This design was run with modified .lib files in place of the original ASAP7 PDK's. Gate delays, capacitances and power were changed (see the excerpt below), so these are not the results of the original ASAP7. The PDK's .lef, .gds and wire RC files are unchanged.

<file path="config.mk">
export PLATFORM = asap7
export DESIGN_NAME = dmem_port_arbiter_flat
export DESIGN_NICKNAME = d
export VERILOG_FILES = /design/src/rtl/dmem_port_arbiter_if.sv /design/src/rtl/dmem_port_arbiter.sv /design/src/flat_wrapper.sv
export SDC_FILE = /design/constraint.sdc
export NUM_CORES = 1
export LEC_CHECK = 0
export ABC_AREA = 1
export BC_NLDM_LIB_FILES = /design/modified/asap7sc7p5t_AO_RVT_FF_nldm_211120.lib /design/modified/asap7sc7p5t_INVBUF_RVT_FF_nldm_220122.lib /design/modified/asap7sc7p5t_OA_RVT_FF_nldm_211120.lib /design/modified/asap7sc7p5t_SIMPLE_RVT_FF_nldm_211120.lib /design/modified/asap7sc7p5t_SEQ_RVT_FF_nldm_220123.lib
export BUFFER_PORTS_ARGS = -buffer_cell BUFx4_ASAP7_75t_R
export CAP_MARGIN = 5
export CORE_ASPECT_RATIO = 1.2
export CORE_MARGIN = 1.2
export CORE_UTILIZATION = 56
export CORNER = BC
export CTS_CLUSTER_SIZE = 25
export DETAILED_ROUTE_END_ITERATION = 7
export PLACE_DENSITY = 0.91
export SYNTH_ARGS = -nofsm -noshare
export SYNTH_HDL_FRONTEND = slang
export SYNTH_SLANG_ARGS = --single-unit
</file>
<file path="constraint.sdc">
# times in ps, capacitances in fF
create_clock -name clk_i -period 487 [get_ports clk_i]
set_input_delay 97.4 -clock clk_i [delete_from_list [all_inputs] [get_ports clk_i]]
set_output_delay 97.4 -clock clk_i [all_outputs]
set_load 2 [all_outputs]
</file>
<file path="src/rtl/dmem_port_arbiter_if.sv">
`default_nettype none
// ============================================================================
//  Module   : dmem_port_arbiter_if
//  Brief    : One requester channel into the data-memory port arbiter.
//  Revision : 1.0 - initial release
// ============================================================================
interface dmem_port_arbiter_if #(
  parameter int ADDR_W = 32,
  parameter int DATA_W = 32
);
  logic              req;
  logic              we;
  logic [2:0]        funct3;
  logic [ADDR_W-1:0] addr;
  logic [DATA_W-1:0] wdata;
  logic              ack;
  logic [DATA_W-1:0] rdata;

  modport master (output req, we, funct3, addr, wdata, input ack, rdata);
  modport slave  (input req, we, funct3, addr, wdata, output ack, rdata);
endinterface
`default_nettype wire

</file>
<file path="src/rtl/dmem_port_arbiter.sv">
`default_nettype none
// ============================================================================
//  Module   : dmem_port_arbiter
//  Brief    : Round-robin arbiter sharing the data memory between core and debug.
//  Revision : 1.0 - initial release
// ============================================================================
module dmem_port_arbiter #(
  parameter int ADDR_W = 32,
  parameter int DATA_W = 32
) (
  input  wire                clk_i,
  input  wire                rst_ni,
  dmem_port_arbiter_if.slave c_if,
  dmem_port_arbiter_if.slave d_if,
  output logic               c_stall_o,
  output logic               m_we_o,
  output logic [2:0]         m_funct3_o,
  output logic [ADDR_W-1:0]  m_addr_o,
  output logic [DATA_W-1:0]  m_wdata_o,
  input  wire [DATA_W-1:0]   m_rdata_i,
  output logic               busy_o
);

  typedef enum logic [1:0] {
    IDLE   = 2'd0,
    ACCESS = 2'd1,
    RESP   = 2'd2
  } state_e;

  localparam logic SEL_C = 1'b0;
  localparam logic SEL_D = 1'b1;

  state_e            state_q, state_d;
  logic              last_grant_q, last_grant_d;
  logic              sel_q, sel_d;
  logic              we_q, we_d;
  logic [2:0]        m_funct3_q, m_funct3_d;
  logic [ADDR_W-1:0] m_addr_q, m_addr_d;
  logic [DATA_W-1:0] m_wdata_q, m_wdata_d;
  logic [DATA_W-1:0] c_rdata_q, c_rdata_d;
  logic [DATA_W-1:0] d_rdata_q, d_rdata_d;
  logic              grant_sel;

  always_ff @(posedge clk_i) begin
    if (!rst_ni) begin
      state_q      <= IDLE;
      last_grant_q <= SEL_D;  // so the core wins the first tie
      sel_q        <= SEL_C;
      we_q         <= 1'b0;
      m_funct3_q   <= '0;
      m_addr_q     <= '0;
      m_wdata_q    <= '0;
      c_rdata_q    <= '0;
      d_rdata_q    <= '0;
    end else begin
      state_q      <= state_d;
      last_grant_q <= last_grant_d;
      sel_q        <= sel_d;
      we_q         <= we_d;
      m_funct3_q   <= m_funct3_d;
      m_addr_q     <= m_addr_d;
      m_wdata_q    <= m_wdata_d;
      c_rdata_q    <= c_rdata_d;
      d_rdata_q    <= d_rdata_d;
    end
  end

  always_comb begin
    state_d      = state_q;
    last_grant_d = last_grant_q;
    sel_d        = sel_q;
    we_d         = we_q;
    m_funct3_d   = m_funct3_q;
    m_addr_d     = m_addr_q;
    m_wdata_d    = m_wdata_q;
    c_rdata_d    = c_rdata_q;
    d_rdata_d    = d_rdata_q;
    grant_sel    = (c_if.req && d_if.req) ? ~last_grant_q : d_if.req;

    case (state_q)
      IDLE: begin
        if (c_if.req || d_if.req) begin
          sel_d        = grant_sel;
          last_grant_d = grant_sel;
          we_d         = (grant_sel == SEL_D) ? d_if.we     : c_if.we;
          m_funct3_d   = (grant_sel == SEL_D) ? d_if.funct3 : c_if.funct3;
          m_addr_d     = (grant_sel == SEL_D) ? d_if.addr   : c_if.addr;
          m_wdata_d    = (grant_sel == SEL_D) ? d_if.wdata  : c_if.wdata;
          state_d      = ACCESS;
        end
      end
      ACCESS: begin
        // Read data is captured for stores too; the requester simply ignores it.
        if (sel_q == SEL_D) d_rdata_d = m_rdata_i;
        else                c_rdata_d = m_rdata_i;
        state_d = RESP;
      end
      RESP:    state_d = IDLE;
      default: state_d = IDLE;
    endcase
  end

  // Reset gating kills the write and the ack in the very cycle reset is applied.
  assign m_we_o     = (state_q == ACCESS) && we_q && rst_ni;
  assign c_if.ack   = (state_q == RESP) && (sel_q == SEL_C) && rst_ni;
  assign d_if.ack   = (state_q == RESP) && (sel_q == SEL_D) && rst_ni;
  assign c_if.rdata = c_rdata_q;
  assign d_if.rdata = d_rdata_q;
  assign c_stall_o  = c_if.req && !c_if.ack;
  assign busy_o     = (state_q != IDLE);
  assign m_funct3_o = m_funct3_q;
  assign m_addr_o   = m_addr_q;
  assign m_wdata_o  = m_wdata_q;

endmodule
`default_nettype wire

</file>
<file path="src/flat_wrapper.sv">
// flat-port wrapper written by rule: the top's interface ports become plain ports
module dmem_port_arbiter_flat 
#(
  parameter int ADDR_W = 32,
  parameter int DATA_W = 32
)
  (clk_i, rst_ni, c_stall_o, m_we_o, m_funct3_o, m_addr_o, m_wdata_o, m_rdata_i, busy_o, c_if_req, c_if_we, c_if_funct3, c_if_addr, c_if_wdata, c_if_ack, c_if_rdata, d_if_req, d_if_we, d_if_funct3, d_if_addr, d_if_wdata, d_if_ack, d_if_rdata);
  dmem_port_arbiter_if #(.ADDR_W(ADDR_W), .DATA_W(DATA_W)) c_if_i ();
  dmem_port_arbiter_if #(.ADDR_W(ADDR_W), .DATA_W(DATA_W)) d_if_i ();
  input  wire clk_i;
  input  wire rst_ni;
  output logic c_stall_o;
  output logic m_we_o;
  output logic [2:0] m_funct3_o;
  output logic [ADDR_W-1:0] m_addr_o;
  output logic [DATA_W-1:0] m_wdata_o;
  input  wire [DATA_W-1:0] m_rdata_i;
  output logic busy_o;
  input wire logic [$bits(c_if_i.req)-1:0] c_if_req;
  input wire logic [$bits(c_if_i.we)-1:0] c_if_we;
  input wire logic [$bits(c_if_i.funct3)-1:0] c_if_funct3;
  input wire logic [$bits(c_if_i.addr)-1:0] c_if_addr;
  input wire logic [$bits(c_if_i.wdata)-1:0] c_if_wdata;
  output wire logic [$bits(c_if_i.ack)-1:0] c_if_ack;
  output wire logic [$bits(c_if_i.rdata)-1:0] c_if_rdata;
  input wire logic [$bits(d_if_i.req)-1:0] d_if_req;
  input wire logic [$bits(d_if_i.we)-1:0] d_if_we;
  input wire logic [$bits(d_if_i.funct3)-1:0] d_if_funct3;
  input wire logic [$bits(d_if_i.addr)-1:0] d_if_addr;
  input wire logic [$bits(d_if_i.wdata)-1:0] d_if_wdata;
  output wire logic [$bits(d_if_i.ack)-1:0] d_if_ack;
  output wire logic [$bits(d_if_i.rdata)-1:0] d_if_rdata;
  assign c_if_i.req = c_if_req;
  assign c_if_i.we = c_if_we;
  assign c_if_i.funct3 = c_if_funct3;
  assign c_if_i.addr = c_if_addr;
  assign c_if_i.wdata = c_if_wdata;
  assign c_if_ack = c_if_i.ack;
  assign c_if_rdata = c_if_i.rdata;
  assign d_if_i.req = d_if_req;
  assign d_if_i.we = d_if_we;
  assign d_if_i.funct3 = d_if_funct3;
  assign d_if_i.addr = d_if_addr;
  assign d_if_i.wdata = d_if_wdata;
  assign d_if_ack = d_if_i.ack;
  assign d_if_rdata = d_if_i.rdata;
  dmem_port_arbiter #(.ADDR_W(ADDR_W), .DATA_W(DATA_W)) u_core (.clk_i(clk_i), .rst_ni(rst_ni), .c_if(c_if_i), .d_if(d_if_i), .c_stall_o(c_stall_o), .m_we_o(m_we_o), .m_funct3_o(m_funct3_o), .m_addr_o(m_addr_o), .m_wdata_o(m_wdata_o), .m_rdata_i(m_rdata_i), .busy_o(busy_o));
endmodule
</file>
<file path="asap7_excerpts/config.mk">
# From asap7/config.mk (excerpt)
# The design's config.mk overrides what is set with ?=.
export DONT_USE_CELLS          = *x1p*_ASAP7* *xp*_ASAP7*
export DONT_USE_CELLS          += SDF* ICG*
export MIN_ROUTING_LAYER       ?= M2
export MIN_CLK_ROUTING_LAYER   ?= M4
export MAX_ROUTING_LAYER       ?= M7
</file>
<file path="asap7_excerpts/tech.lef">
# From asap7/lef/asap7_tech_1x_201209.lef (excerpt)
LAYER M1
  TYPE ROUTING ;
  DIRECTION VERTICAL ;
  PITCH 0.036 ;
  WIDTH 0.018 ;
END M1
LAYER M2
  TYPE ROUTING ;
  DIRECTION HORIZONTAL ;
  WIDTH 0.018 ;
  PITCH 0.045 0.036 ;
END M2
LAYER M3
  TYPE ROUTING ;
  DIRECTION VERTICAL ;
  PITCH 0.036 ;
  WIDTH 0.018 ;
END M3
LAYER M4
  TYPE ROUTING ;
  DIRECTION HORIZONTAL ;
  PITCH 0.048 ;
  WIDTH 0.024 ;
END M4
LAYER M5
  TYPE ROUTING ;
  DIRECTION VERTICAL ;
  PITCH 0.048 ;
  WIDTH 0.024 ;
END M5
LAYER M6
  TYPE ROUTING ;
  DIRECTION HORIZONTAL ;
  PITCH 0.064 ;
  WIDTH 0.032 ;
END M6
LAYER M7
  TYPE ROUTING ;
  DIRECTION VERTICAL ;
  PITCH 0.064 ;
  WIDTH 0.032 ;
  TYPE ROUTING ;
  DIRECTION VERTICAL ;
END M7
# From asap7/lef/asap7sc7p5t_28_R_1x_220121a.lef (excerpt)
SITE asap7sc7p5t
  CLASS CORE ;
  SIZE 0.054 BY 0.270 ;
END asap7sc7p5t
</file>
<file path="asap7_excerpts/setRC.tcl">
# From asap7/setRC.tcl (excerpt)
# kohm/um and fF/um, for estimates until the routed wires are extracted.
set_layer_rc -layer M2 -resistance 4.62311E-02 -capacitance 1.84542E-01
set_layer_rc -layer M3 -resistance 3.63251E-02 -capacitance 1.53955E-01
set_layer_rc -layer M4 -resistance 2.03083E-02 -capacitance 1.89434E-01
set_layer_rc -layer M5 -resistance 1.93005E-02 -capacitance 1.71593E-01
set_layer_rc -layer M6 -resistance 1.18619E-02 -capacitance 1.76146E-01
set_layer_rc -layer M7 -resistance 1.25311E-02 -capacitance 1.47030E-01
set_wire_rc -signal -resistance 3.23151E-02 -capacitance 1.73323E-01
set_wire_rc -clock -resistance 5.13971E-02 -capacitance 1.44549E-01
</file>
<file path="asap7_excerpts/modified/cells.lib">
/* modified .lib (not the original values) */
/* Excerpt of the modified library that the flow read. It holds, for a selection of cell families,
   the type with the most total area after synthesis of the first run. It also covers part of the
   worst setup path after synthesis of the first run. Delay tables are given for some arcs of that
   path, cut to the rows and columns near its slews and loads. The other tables are samples, cut to
   their first index points. All files have the units and conditions of the first. Everything else
   is left out. */
/* /design/modified/asap7sc7p5t_AO_RVT_FF_nldm_211120.lib (modified) */
library (asap7sc7p5t_AO_RVT_FF_nldm_211120) {
  delay_model : table_lookup;
  capacitive_load_unit (1,ff);
  leakage_power_unit : "1pW";
  time_unit : "1ps";
  voltage_unit : "1V";
  nom_voltage : 0.77;
  lu_table_template (delay_template_7x7_x1) {
    variable_1 : input_net_transition;
    variable_2 : total_output_net_capacitance;
  }
  cell (AOI21x1_ASAP7_75t_R) {
    area : 0.11664;
    leakage_power () {
      value : 50.8993;
    }
    pin (Y) {
      direction : output;
      function : "(!A1 * !B) + (!A2 * !B)";
      timing () {
        related_pin : "A1";
        timing_sense : negative_unate;
        timing_type : combinational;
        cell_rise (delay_template_7x7_x1) {
          index_1 ("5, 10");
          index_2 ("0.36, 0.72");
          values ( \
            "10.7427, 12.6079", \
            "12.435, 14.5086" \
          );
        }
      }
    }
    pin (A1) {
      direction : input;
      capacitance : 1.07862;
    }
    pin (A2) {
      direction : input;
      capacitance : 0.9481;
    }
    pin (B) {
      direction : input;
      capacitance : 1.08021;
    }
  }
}
/* /design/modified/asap7sc7p5t_INVBUF_RVT_FF_nldm_220122.lib (modified) */
library (asap7sc7p5t_INVBUF_RVT_FF_nldm_211120) {
  lu_table_template (delay_template_7x7_x1) {
    variable_1 : input_net_transition;
    variable_2 : total_output_net_capacitance;
  }
  cell (BUFx2_ASAP7_75t_R) {
    area : 0.0729;
    leakage_power () {
      value : 72.1922;
    }
    pin (Y) {
      direction : output;
      function : "A";
      timing () {
        related_pin : "A";
        timing_sense : positive_unate;
        timing_type : combinational;
        cell_rise (delay_template_7x7_x1) {
          index_1 ("5, 10, 20");
          index_2 ("1.44, 2.88, 5.76, 11.52, 23.04, 46.08");
          values ( \
            "12.9613, 15.2973, 19.4394, 27.277, 42.6844, 73.3808", \
            "14.5188, 16.8487, 20.9934, 28.8295, 44.2327, 74.9253", \
            "17.2788, 19.5942, 23.7283, 31.5634, 46.9775, 77.6663" \
          );
        }
      }
    }
    pin (A) {
      direction : input;
      capacitance : 0.617435;
    }
  }
  cell (INVx1_ASAP7_75t_R) {
    area : 0.04374;
    leakage_power () {
      value : 24.136;
    }
    pin (Y) {
      direction : output;
      function : "!A";
      timing () {
        related_pin : "A";
        timing_sense : negative_unate;
        timing_type : combinational;
        cell_rise (delay_template_7x7_x1) {
          index_1 ("5, 10");
          index_2 ("0.72, 1.44");
          values ( \
            "5.61139, 7.74504", \
            "7.20825, 9.56193" \
          );
        }
      }
    }
    pin (A) {
      direction : input;
      capacitance : 0.622182;
    }
  }
}
/* /design/modified/asap7sc7p5t_OA_RVT_FF_nldm_211120.lib (modified) */
library (asap7sc7p5t_OA_RVT_FF_nldm_211120) {
  lu_table_template (delay_template_7x7_x1) {
    variable_1 : input_net_transition;
    variable_2 : total_output_net_capacitance;
  }
  power_lut_template (power_template_7x7_x1) {
    variable_1 : input_transition_time;
    variable_2 : total_output_net_capacitance;
  }
  cell (OAI21x1_ASAP7_75t_R) {
    area : 0.11664;
    leakage_power () {
      value : 80.5856;
    }
    pin (Y) {
      direction : output;
      function : "(!A1 * !A2) + (!B)";
      timing () {
        related_pin : "A1";
        timing_sense : negative_unate;
        timing_type : combinational;
        cell_rise (delay_template_7x7_x1) {
          index_1 ("5, 10, 20");
          index_2 ("0.72, 1.44, 2.88");
          values ( \
            "8.46275, 10.5894, 14.7042", \
            "10.1338, 12.2271, 16.3544", \
            "12.9225, 15.5117, 19.9328" \
          );
        }
      }
      internal_power () {
        related_pin : "B";
        when : "(!A1 * A2)";
        rise_power (power_template_7x7_x1) {
          index_1 ("5, 10, 20");
          index_2 ("0.72, 1.44, 2.88");
          values ( \
            "0.542481, 0.55297, 0.567559", \
            "0.529913, 0.536243, 0.549617", \
            "0.530063, 0.534867, 0.539872" \
          );
        }
      }
    }
    pin (A1) {
      direction : input;
      capacitance : 1.37552;
    }
    pin (A2) {
      direction : input;
      capacitance : 1.1976;
    }
    pin (B) {
      direction : input;
      capacitance : 1.53057;
    }
  }
}
/* /design/modified/asap7sc7p5t_SIMPLE_RVT_FF_nldm_211120.lib (modified) */
library (asap7sc7p5t_SIMPLE_RVT_FF_nldm_250407) {
  lu_table_template (delay_template_7x7) {
    variable_1 : input_net_transition;
    variable_2 : total_output_net_capacitance;
  }
  power_lut_template (power_template_7x7) {
    variable_1 : input_transition_time;
    variable_2 : total_output_net_capacitance;
  }
  cell (AND2x2_ASAP7_75t_R) {
    area : 0.08748;
    cell_leakage_power : 67.6282;
    leakage_power () {
      value : 67.6282;
    }
    pin (Y) {
      direction : output;
      function : "(A * B)";
    }
    pin (A) {
      direction : input;
      capacitance : 0.548561;
    }
    pin (B) {
      direction : input;
      capacitance : 0.559701;
    }
  }
  cell (AND3x1_ASAP7_75t_R) {
    area : 0.08748;
    pin (Y) {
      direction : output;
      function : "(A * B * C)";
      timing () {
        related_pin : "C";
        timing_sense : positive_unate;
        timing_type : combinational;
        cell_rise (delay_template_7x7) {
          index_1 ("20, 40");
          index_2 ("0.72, 1.44, 2.88");
          values ( \
            "24.3233, 27.6628, 33.3801", \
            "26.534, 29.9668, 35.7812" \
          );
        }
      }
    }
    pin (A) {
      direction : input;
      capacitance : 0.633722;
    }
    pin (B) {
      direction : input;
      capacitance : 0.594074;
    }
    pin (C) {
      direction : input;
      capacitance : 0.626054;
    }
  }
  cell (NAND2x2_ASAP7_75t_R) {
    area : 0.1458;
    cell_leakage_power : 122.679;
    leakage_power () {
      value : 122.679;
    }
    pin (Y) {
      direction : output;
      function : "(!A) + (!B)";
      timing () {
        related_pin : "A";
        timing_sense : negative_unate;
        timing_type : combinational;
        cell_rise (delay_template_7x7) {
          index_1 ("5, 10, 20");
          index_2 ("1.44, 2.88, 5.76");
          values ( \
            "9.78183, 12.3442, 17.3181", \
            "11.8727, 14.4507, 19.4563", \
            "15.526, 18.6117, 23.834" \
          );
        }
      }
    }
    pin (A) {
      direction : input;
      capacitance : 2.41395;
    }
    pin (B) {
      direction : input;
      capacitance : 2.55502;
    }
  }
  cell (NOR2x1_ASAP7_75t_R) {
    area : 0.08748;
    cell_leakage_power : 22.019;
    leakage_power () {
      value : 22.019;
    }
    pin (Y) {
      direction : output;
      function : "(!A * !B)";
      timing () {
        related_pin : "A";
        timing_sense : negative_unate;
        timing_type : combinational;
        cell_rise (delay_template_7x7) {
          index_1 ("5, 10");
          index_2 ("0.72, 1.44");
          values ( \
            "7.2763, 9.30214", \
            "8.58328, 10.6738" \
          );
        }
      }
      internal_power () {
        related_pin : "B";
        rise_power (power_template_7x7) {
          index_1 ("5, 10");
          index_2 ("0.72, 1.44, 2.88");
          values ( \
            "0.734299, 0.751269, 0.764917", \
            "0.715432, 0.729505, 0.748051" \
          );
        }
      }
    }
    pin (A) {
      direction : input;
      capacitance : 0.91513;
    }
    pin (B) {
      direction : input;
      capacitance : 0.92752;
    }
  }
}
/* /design/modified/asap7sc7p5t_SEQ_RVT_FF_nldm_220123.lib (modified) */
library (asap7sc7p5t_SEQ_RVT_FF_nldm_220123) {
  lu_table_template (delay_template_7x7) {
    variable_1 : input_net_transition;
    variable_2 : total_output_net_capacitance;
  }
  power_lut_template (passive_power_template_7x1) {
    variable_1 : input_transition_time;
  }
  cell (DFFHQNx1_ASAP7_75t_R) {
    area : 0.2916;
    leakage_power () {
      value : 81.3769;
    }
    pin (QN) {
      direction : output;
      function : "IQN";
      timing () {
        related_pin : "CLK";
        timing_sense : non_unate;
        timing_type : rising_edge;
        cell_rise (delay_template_7x7) {
          index_1 ("5, 10, 20");
          index_2 ("0.72, 1.44");
          values ( \
            "49.2822, 54.1459", \
            "51.5786, 56.3842", \
            "55.3219, 60.1885" \
          );
        }
      }
    }
    pin (CLK) {
      direction : input;
      capacitance : 0.417608;
      internal_power () {
        when : "(!D * !QN)";
        fall_power (passive_power_template_7x1) {
          index_1 ("5, 10, 20");
          values ( \
            "1.1387, 1.12951, 1.12133" \
          );
        }
      }
    }
    pin (D) {
      direction : input;
      capacitance : 0.49708;
    }
    ff (IQN,IQNN) {
      clocked_on : "CLK";
      next_state : "!D";
    }
  }
}
</file>
The following results are with the modified .lib, not the original.
# Use of the excerpt's cells after synthesis of the first run
# synth_cells_by_type
cell_type	n	area_um2
DFFHQNx1	136	39.658
NOR2x1	338	29.568
OAI21x1	202	23.561
INVx1	272	11.897
BUFx2	44	3.208
AND2x2	3	0.262
AND3x1	2	0.175
NAND2x2	1	0.146
AOI21x1	1	0.117
other types (5)	22	2.027
all cells	1021	110.618

# Slew, load and delay along the worst setup path after synthesis of the first run
# OpenSTA, ideal clock, no wires.
# synth_path_start
path_type	input port to output port
input_arrival_ps	97.4
# synth_arcs
cell_type	pins	edge_in_out	input_slew_ps	fanout	output_load_fF	cell_delay_ps
BUFx2	A->Y	rise->rise	0.0	3	1.86	12.1
BUFx2	A->Y	rise->rise	8.9	10	11.66	28.7
AND3x1	C->Y	rise->rise	37.6	1	2.00	32.0
# synth_path_end
arrival_time_ps	170.1
t_required_ps	389.6
setup_slack_ps	219.5

The following results are with the modified .lib, not the original.
==> impl_results.md, run 1 <==
* Warnings from Yosys at 1
* Starting Density at 57.4%
* Max-Cap Viols at 0
* Mapped Cells at 1,021
* Max-slew violation count at 20
* Gr usage total at 11.6%
* M3 Wirelength at 1.13 mm
* P_leak at 0.0598 uW
* Crit path launch type: flop
* Nets at 1,470
* Status: complete, but fails checks
* Internal cell power at 1170 uW
* Crit. End Element: primary output
* P&R area growth vs syn at 33.9%
* WL final at 2.58 mm
* Clock Power Share at 25.8%
* Synth Area per Inst at 0.108 sq um
* Post-cts resize count at 0
* Worst Setup Path Type: reg -> out
* Number of hold buffers added after cts at 0
* Commonest non-fill, non-tap cell in the layout: NOR2x1
* # IOs at 308
* Syn_nets at 1,193
* CTS max path bufs at 2
* CTS buffer count at 17
* R2R Setup Slk at 164 ps
* Commonest non-fill, non-tap cells in the layout: NOR2x1, BUFx4, INVx1, OAI21x1, DFFHQNx1
* Critical path arrival at 226 ps
* Via count at 8,391
* Postcts setup bufs at 0
* Top sig layer: M5
* Ant diodes at 0
* DIE AREA at 271 sq um
* CP required at 390 ps
* Hold WS at 47.5 ps
* Share of layout cells above drive strength 1 at 27.5%
* Failing checks: max-slew violations
* Slew @ Worst Pin at 344 ps
* First-pass GRT wire length at 4.02 mm
* Overflow after GRT at 0
* Detailed-routing wirelength on M2 at 856 um
* Wire length on M4 at 437 um
* Num rows at 56
* Final ANT Viol Nets at 0
* Largest net degree at the start of global routing at 83
* Finish-stage setup viols at 0
* H-tree Lvls at 4
* Sum Neg Setup Slack at 0 ps
* Final HPWL DP at 1.95 mm
* Maximum VDD drop at 3650 uV
* Horiz. Die Dim at 15.2 um
* Port bufs at 307
* HP Class: in -> reg
* DR iter-0 viols at 202
* P_sw at 419 uW
* Filler cells at 983
* Clock skew at 2.62 ps
* Synthesized cell area at 111 sq um
* DRC at 0
* Switching power share of the total at 26.3%
* Die height at 17.8 um
* Combinational Power Share at 26.5%
* Tmin final at 324 ps
* Core ar. at 193 sq um
* Yosys reg bits at 136
* Period utilization at 66.5%
* Fmax at 3090 MHz
* Number of global-route vias before repair at 8,111
* CTS sink cnt at 136
* TritonCTS clock tree: built
* RSZ-0062 raised after global routing: false
* Routed length per instance at 1.81 um
* Yosys cell types at 14
* Slew headroom at -7.54%
* First drt pass iteration count at 2
* Clock transition at path regs at 13 ps
* Flop pwr share at 47.7%
* Power Dens Cells at 10,700 nW/um^2
* Crit path max fanout at 3
* Sequential-to-total area share from yosys stat at 35.9%
* Final Hold Fails at 0
* Gp weighted congestion at 0.572
* Vias per cell at 5.90
* Worst skew pair latency at 63 ps
* Clock Tree Root: BUFx4
-- routing by layer --
metal	vias up	track usage, %
M1	3500	-
M2	4111	23.4
M3	608	21.3
M4	172	8.31
M5	0	4.71
M6	0	0
M7	-	0
-- flip-flops by register name (all words and copies together), names as in the netlist --
signal               count
u_core.c_if.rdata       32
u_core.d_if.rdata       32
u_core.last_grant_q      1
u_core.m_addr_o         32
u_core.m_funct3_o        3
u_core.m_wdata_o        32
u_core.sel_q             1
u_core.state_q           2
u_core.we_q              1
-- Yosys cell counts --
cell type,number,share of area (%)
BUFx2,44,2.9
BUFx3,11,0.87
AND3x1,2,0.16
NAND2x2,1,0.13
INVx1,272,11
DFFHQNx1,136,36
OA21x2,1,0.092
NOR2x1,338,27
INVx2,5,0.26
NOR2x2,3,0.40
OAI21x1,202,21
AND2x2,3,0.24
BUFx4f,2,0.21
AOI21x1,1,0.11
-- power groups by stage --
stage	Sequential, uW	Combinational [uW]	Clock, uW
CTS	759	413	413
global route	760	438	428
global placement	778	409	0
detailed placement	779	411	0
finish	759	422	410
floorplan	777	273	0
-- per-stage QoR --
step	worst slack [ps]	cell area, sq um	total power [uW]	util (%)	std cells
6_report	163	148	1590	76.9	1423
5_1_grt	152	148	1630	76.9	1423
4_1_cts	161	148	1590	76.9	1423
3_5_place_dp	166	142	1190	73.7	1391
3_3_place_gp	168	142	1190	73.7	1391
2_1_floorplan	219	111	1050	-	1021
-- cells by family after synthesis --
| family | after synthesis | share of synthesized area, % |
|---|---|---|
| and+or+nand+nor | 347 | 27.7 |
| buffers and inverters | 334 | 15.0 |
| AOI/OAI and AO/OA | 204 | 21.5 |
| DFF | 136 | 35.9 |
-- worst paths after layout --
path	from	endpoint	depth (start not counted)
setup / recovery	u_core.state_q[1]	c_stall_o	4
hold reg to reg	u_core.d_if.rdata[28]	u_core.d_if.rdata[28]	3
hold / removal	m_rdata_i[10]	u_core.c_if.rdata[10]	3
setup reg to reg	u_core.state_q[1]	u_core.d_if.rdata[27]	8
-- critical path, stage by stage, from the launching register on --
cell      delay, ps
DFFHQNx1         65
INVx1            18
AND3x1           34
AOI21x1          18
BUFx4            28
-- area by class of cell --
cell class / count / area (sq um) / area share, %
inverters: 277 / 12.2 / 8.23
clock inverters: 15 / 2.71 / 1.83
multi-input cells: 551 / 54.4 / 36.7
repair buffers: 315 / 32.6 / 22.0
clock buffers: 17 / 3.37 / 2.27
flip-flops and latches: 136 / 39.7 / 26.8
well taps: 112 / 3.27 / 2.20
(Power assumes the default switching activity.)
==> run 2, diff against run 1 <==
--- a/config.mk
+++ b/config.mk
@@ -11,11 +11,11 @@
 export CAP_MARGIN = 5
 export CORE_ASPECT_RATIO = 1.2
 export CORE_MARGIN = 1.2
-export CORE_UTILIZATION = 56
+export CORE_UTILIZATION = 52
 export CORNER = BC
 export CTS_CLUSTER_SIZE = 25
 export DETAILED_ROUTE_END_ITERATION = 7
-export PLACE_DENSITY = 0.91
+export PLACE_DENSITY = 0.86
 export SYNTH_ARGS = -nofsm -noshare
 export SYNTH_HDL_FRONTEND = slang
 export SYNTH_SLANG_ARGS = --single-unit
==> constraint.sdc (replaced) <==
# times in ps, capacitances in fF
create_clock -name clk_i -period 320 [get_ports clk_i]
set_input_delay 64 -clock clk_i [delete_from_list [all_inputs] [get_ports clk_i]]
set_output_delay 64 -clock clk_i [all_outputs]
set_load 2 [all_outputs]
The following results are with the modified .lib, not the original.
==> run 2 against run 1 <==
- the run now ends clean
- sequential power is 53% higher
- first-iteration DRC count is 48% lower
- register-to-register slack worse by 78 ps
- die area is 6.5% higher
- power is 49% higher
- wire length is 2.4% lower
- clock skew is 0.62 ps higher
- worst hold slack worse by 32 ps
- critical endpoint unchanged
- largest cell class unchanged
==> impl_results.md, run 2 (same netlist as run 1, synthesis figures left out) <==
* Slowest-stage cell, CP: DFFHQNx1
* Critical path buffers and inverters at 2 (unchanged)
* Worst hold stages at 3 (unchanged)
* Dpl cells at 1,400 (+0.65%)
* Maximum VDD drop at 5050 uV (+38%)
* Number of hold buffers added after cts at 0 (unchanged)
* Flop pwr share at 48.7% (+1.0 points)
* Max-slew violation count at 0 (-100%)
* Final HPWL DP at 1.97 mm (+0.65%)
* Clock Power Share at 24.9% (-0.9 points)
* Num rows at 58 (+3.6%)
* Share of layout cells above drive strength 1 at 27.7% (+0.28 points)
* CTS sink cnt at 136 (unchanged)
* DIE AREA at 289 sq um (+6.5%)
* Die height at 18.4 um (+3.3%)
* Multi-input gate area at 54.4 sq um (unchanged)
* Number of global-route vias before repair at 8,130 (+0.23%)
* Top sig layer: M5
* P_sw at 610 uW (+46%)
* Gp weighted congestion at 0.554 (-3.2%)
* Worst Setup Path Type: reg -> out
* Port bufs at 307 (unchanged)
* Filler cells at 1,157 (+18%)
* Largest net degree at the start of global routing at 70 (-16%)
* HP Class: in -> reg
* Core ar. at 207 sq um (+7.5%)
* Sum Neg Setup Slack at 0 ps (unchanged)
* Design area at 147 sq um (-0.60%)
* Worst skew pair latency at 63 ps (about the same)
* RSZ-0062 raised after global routing: false
* CP required at 256 ps (-134 ps)
* Overflow after GRT at 0 (unchanged)
* WL final at 2.52 mm (-2.4%)
* Wire length on M4 at 385 um (-12%)
* Finish-stage setup viols at 0 (unchanged)
* CTS buffer count at 17 (unchanged)
* P_leak at 0.0597 uW (-0.11%)
* Largest delay share family, worst path: flip-flops
* Final ANT Viol Nets at 0 (unchanged)
* Hold WS at 15.0 ps (-32.5 ps)
* CP cell instances: INVx1, AND3x1, AOI21x1, BUFx4
* Critical path arrival at 224 ps (-2 ps)
* Area of placed instances at 142 sq um (+0.27%)
* Switching power share of the total at 25.7% (-0.60 points)
* R2R Setup Slk at 86 ps (-78 ps)
* Detailed-routing wirelength on M2 at 887 um (+3.6%)
* Clock Tree Root: BUFx4
* Crit path max fanout at 3 (unchanged)
* Gr usage total at 10.7% (-0.90 points)
* Via count at 8,266 (-1.5%)
* Postcts setup bufs at 0 (unchanged)
* # IOs at 308 (unchanged)
* Max-Cap Viols at 0 (unchanged)
* DR iter-0 viols at 106 (-48%)
* Clock transition at path regs at 13 ps (about the same)
* Crit. End Element: primary output
* RR Startpoint: u_core.state_q[1]
* Cell count of the worst reg-to-reg path at 7 (-1)
* First-pass GRT wire length at 3.98 mm (-1.0%)
* Vias per cell at 5.77 (-2.1%)
* Starting Density at 53.4% (-4.0 points)
* Crit Reg-Reg Endpoint: u_core.d_if.rdata[28]
* Fmax at 3470 MHz
* Combinational Power Share at 26.4% (about the same)
* TritonCTS clock tree: built
* M3 Wirelength at 1.07 mm (-4.7%)
* First drt pass iteration count at 2 (unchanged)
* Post-cts resize count at 0 (unchanged)
* H-tree Lvls at 4 (unchanged)
* Commonest non-fill, non-tap cell in the layout: NOR2x1
* Nets at 1,475 (+0.34%)
* Crit path launch type: flop
* Finished Layout Cells at 1,432 (+0.63%)
* Slew headroom at 48.5% (+56 points)
* Min-Delay Startpoint: m_rdata_i[10]
* Internal cell power at 1760 uW (+50%)
* Commonest non-fill, non-tap cells in the layout: NOR2x1, BUFx4, INVx1, OAI21x1, DFFHQNx1
* Slew @ Worst Pin at 165 ps (-179 ps)
* Status: complete, no violations
* Routed length per instance at 1.76 um (-3.0%)
* Horiz. Die Dim at 15.7 um (+3.2%)
* Worst path max stage delay at 65 ps (about the same)
* Register area at 39.7 sq um (unchanged)
* Ant diodes at 0 (unchanged)
* Period utilization at 90.1%
* Worst Hold Path EP: u_core.d_if.rdata[10]
* Final Hold Fails at 0 (unchanged)
* Power Dens Cells at 16,100 nW/um^2 (+50%)
* P&R area growth vs syn at 33.1%
* Clock skew at 3.23 ps (+0.617 ps)
* Tmin final at 288 ps
* CTS max path bufs at 2 (unchanged)
* DRC at 0 (unchanged)
## run 2: power groups by stage
stage | registers, uW | clock network, uW | logic [uW]
2_1_floorplan | 1180 | 0 | 415
3_3_place_gp | 1180 | 0 | 620
3_5_place_dp | 1190 | 0 | 623
4_1_cts | 1160 | 598 | 625
5_1_grt | 1160 | 616 | 654
6_report | 1160 | 590 | 625
## run 2: layout make-up
cell class / instances / share of cell area [%]
inverter: 277 / 8.28
timing repair buffer: 320 / 22.3
clock inverter: 14 / 0.901
multi-input combinational: 551 / 36.9
clock buffer: 18 / 2.37
tap: 116 / 2.30
sequential: 136 / 26.9
## run 2: worst max path at each step
stage	slack, ps	endpoint	startpoint	cells after the start
6_report	32	c_stall_o	u_core.state_q[1]	4
5_1_grt	21	c_stall_o	u_core.state_q[1]	4
4_1_cts	28	c_stall_o	u_core.state_q[1]	4
3_5_place_dp	86	u_core.d_if.rdata[21]	u_core.state_q[1]	7
3_3_place_gp	87	u_core.d_if.rdata[21]	u_core.state_q[1]	7
2_1_floorplan	112	u_core.d_if.rdata[0]	u_core.state_q[1]	8
## run 2: metrics by stage
step                setup slack, ps  total power [uW]  util (%)
floorplan                       112              1600         -
global placement               86.8              1800      68.7
detailed placement             85.6              1810      68.7
CTS                            28.5              2380      71.1
global route                   21.4              2430      71.1
finish                         31.7              2370      71.1
## run 2: per-layer routing
metal	up-vias	GRT usage, %
M1	3510	-
M4	165	7.13
M3	520	19.2
M7	-	0
M6	0	0
M2	4071	22.2
M5	0	4.73
## run 2: worst min-delay path: cells and delay by family
family                 cells  cell delay, ps
buffers and inverters      1              16
AND/OR/NAND/NOR            2              16
==> run 3, diff against run 2 <==
==> constraint.sdc (replaced) <==
# times in ps, capacitances in fF
create_clock -name clk_i -period 320 [get_ports clk_i]
set_input_delay 64 -clock clk_i [delete_from_list [all_inputs] [get_ports clk_i]]
set_output_delay 64 -clock clk_i [all_outputs]
set_load 1 [all_outputs]
The following results are with the modified .lib, not the original.
==> run 3 against run 2 <==
- sequential cell count stayed put
- first-iteration DRC count is 2.8% lower
- worst hold slack hardly changed
- clock power is 2% higher
- utilization is 0.28 points higher
==> impl_results.md, run 3 (same netlist as run 1, synthesis figures left out) <==
* Port bufs at 307 (unchanged)
* Tmin final at 286 ps (-2.70 ps)
* Wire length on M4 at 383 um (-0.52%)
* Clock skew at 2.82 ps (-0.413 ps)
* Crit path max fanout at 3 (unchanged)
* Switching power share of the total at 25.5% (-0.26 points)
* Die height at 18.4 um (unchanged)
* Overflow after GRT at 0 (unchanged)
* Clock Tree Root: BUFx4
* Flop pwr share at 48.9% (+0.2 points)
* Commonest non-fill, non-tap cell in the layout: NOR2x1
* Commonest non-fill, non-tap cells in the layout: NOR2x1, BUFx4, INVx1, OAI21x1, DFFHQNx1
* Setup crit start: u_core.state_q[1]
* Max-slew violation count at 0 (unchanged)
* CTS buffer count at 17 (unchanged)
* Largest net degree at the start of global routing at 70 (unchanged)
* Ant diodes at 0 (unchanged)
* CTS max path bufs at 2 (unchanged)
* Slew headroom at 27.0% (-22 points)
* Final worst slack at 34.4 ps (+2.70 ps)
* First drt pass iteration count at 2 (unchanged)
* Clock transition at path regs at 13 ps (about the same)
* Fin util at 71.4% (+0.28 points)
* CP required at 256 ps (about the same)
* Final ANT Viol Nets at 0 (unchanged)
* Nets at 1,475 (unchanged)
* RSZ-0062 raised after global routing: false
* Filler cells at 1,111 (-4.0%)
* Combinational Power Share at 25.5% (-0.9 points)
* Share of layout cells above drive strength 1 at 27.7% (unchanged)
* Maximum VDD drop at 4930 uV (-2.3%)
* Worst Setup Path Type: reg -> out
* First-pass GRT wire length at 3.97 mm (-0.35%)
* DIE AREA at 289 sq um (unchanged)
* CTS sink cnt at 136 (unchanged)
* Internal cell power at 1760 uW (about the same)
* Max-Cap Viols at 0 (unchanged)
* Power Dens Cells at 16,000 nW/um^2 (-0.79%)
* Timing endpoint of the critical path: c_stall_o
* Top sig layer: M5
* Core ar. at 207 sq um (unchanged)
* Sum Neg Setup Slack at 0 ps (unchanged)
* Cell count of the worst reg-to-reg path at 7 (unchanged)
* P_sw at 601 uW (-1.4%)
* Number of global-route vias before repair at 8,004 (-1.5%)
* Register area at 39.7 sq um (unchanged)
* Crit Reg-Reg Endpoint: u_core.d_if.rdata[26]
* R2R Setup Slk at 82 ps (-4 ps)
* Slew @ Worst Pin at 234 ps (+68.9 ps)
* Gp weighted congestion at 0.551 (-0.56%)
* Fmax at 3500 MHz (+0.95%)
* Gr usage total at 10.6% (-0.11 points)
* HP Class: in -> reg
* # IOs at 308 (unchanged)
* Postcts setup bufs at 0 (unchanged)
* P_leak at 0.0599 uW (+0.24%)
* RR Startpoint: u_core.state_q[1]
* Final Hold Fails at 0 (unchanged)
* Worst skew pair latency at 62 ps (about the same)
* Critical path arrival at 222 ps (-3 ps)
* Multi-input gate area at 54.4 sq um (unchanged)
* Detailed-routing wirelength on M2 at 907 um (+2.3%)
* WL final at 2.50 mm (-0.71%)
* Via count at 8,390 (+1.5%)
* TritonCTS clock tree: built
* Tot Pwr at 2360 uW (-0.39%)
* Finish-stage setup viols at 0 (unchanged)
* Crit. End Element: primary output
* Pre-CTS setup slack at 76.5 ps (-9.05 ps)
* Horiz. Die Dim at 15.7 um (unchanged)
* M3 Wirelength at 1.05 mm (-2.2%)
* DRC at 0 (unchanged)
* Final HPWL DP at 1.93 mm (-1.8%)
* Num rows at 58 (unchanged)
* Post-cts resize count at 0 (unchanged)
* P&R area growth vs syn at 33.6%
* DR iter-0 viols at 103 (-2.8%)
* Period utilization at 89.2% (-0.84 points)
* Routed length per instance at 1.75 um (-0.71%)
* Status: complete, no violations
* Starting Density at 53.4% (unchanged)
* Number of hold buffers added after cts at 0 (unchanged)
* H-tree Lvls at 4 (unchanged)
* Vias per cell at 5.86 (+1.5%)
* Clock Power Share at 25.6% (+0.7 points)
* Crit path launch type: flop
-- run 3: metal layers --
metal  GRT usage [%]  vias up
M1                 -     3510
M2              22.9     4214
M3              18.6      498
M4              6.84      168
M5              4.41        0
M6                 0        0
M7                 0        -
-- run 3: layout make-up --
cell class / instances / area share [%]
Clock buffer: 17 / 2.28
Clock inverter: 15 / 1.33
Inverter: 277 / 8.25
Multi-Input combinational cell: 551 / 36.8
Sequential cell: 136 / 26.8
Tap cell: 116 / 2.29
Timing Repair Buffer: 320 / 22.3
-- run 3: power groups by stage --
stage | clock, uW | combinational [uW] | sequential, uW
final | 604 | 603 | 1150
after global routing | 632 | 631 | 1160
after CTS | 612 | 601 | 1160
after detailed placement | 0 | 598 | 1180
after global placement | 0 | 595 | 1180
after floorplan | 0 | 394 | 1180
-- run 3: worst min path at each step --
stage,from,end,cells past startpoint
floorplan,u_core.we_q,u_core.we_q,3
global placement,u_core.d_if.rdata[27],u_core.d_if.rdata[27],3
detailed placement,u_core.d_if.rdata[10],u_core.d_if.rdata[10],3
CTS,m_rdata_i[24],u_core.d_if.rdata[24],3
global route,m_rdata_i[24],u_core.c_if.rdata[24],3
finish,m_rdata_i[10],u_core.d_if.rdata[10],3
-- run 3: worst max-delay path, cell delays in order (launching register included) --
cell      delay, ps
DFFHQNx1         64
INVx1            17
AND3x1           34
AOI21x1          16
BUFx4            27
-- run 3: per-stage QoR --
step | cells | hold WS, ps | instance area [sq um]
floorplan | 1021 | 61.2 | 111
global placement | 1400 | 60.9 | 142
detailed placement | 1400 | 61.0 | 142
CTS | 1432 | 13.4 | 148
global route | 1432 | 11.3 | 148
finish | 1432 | 15.0 | 148
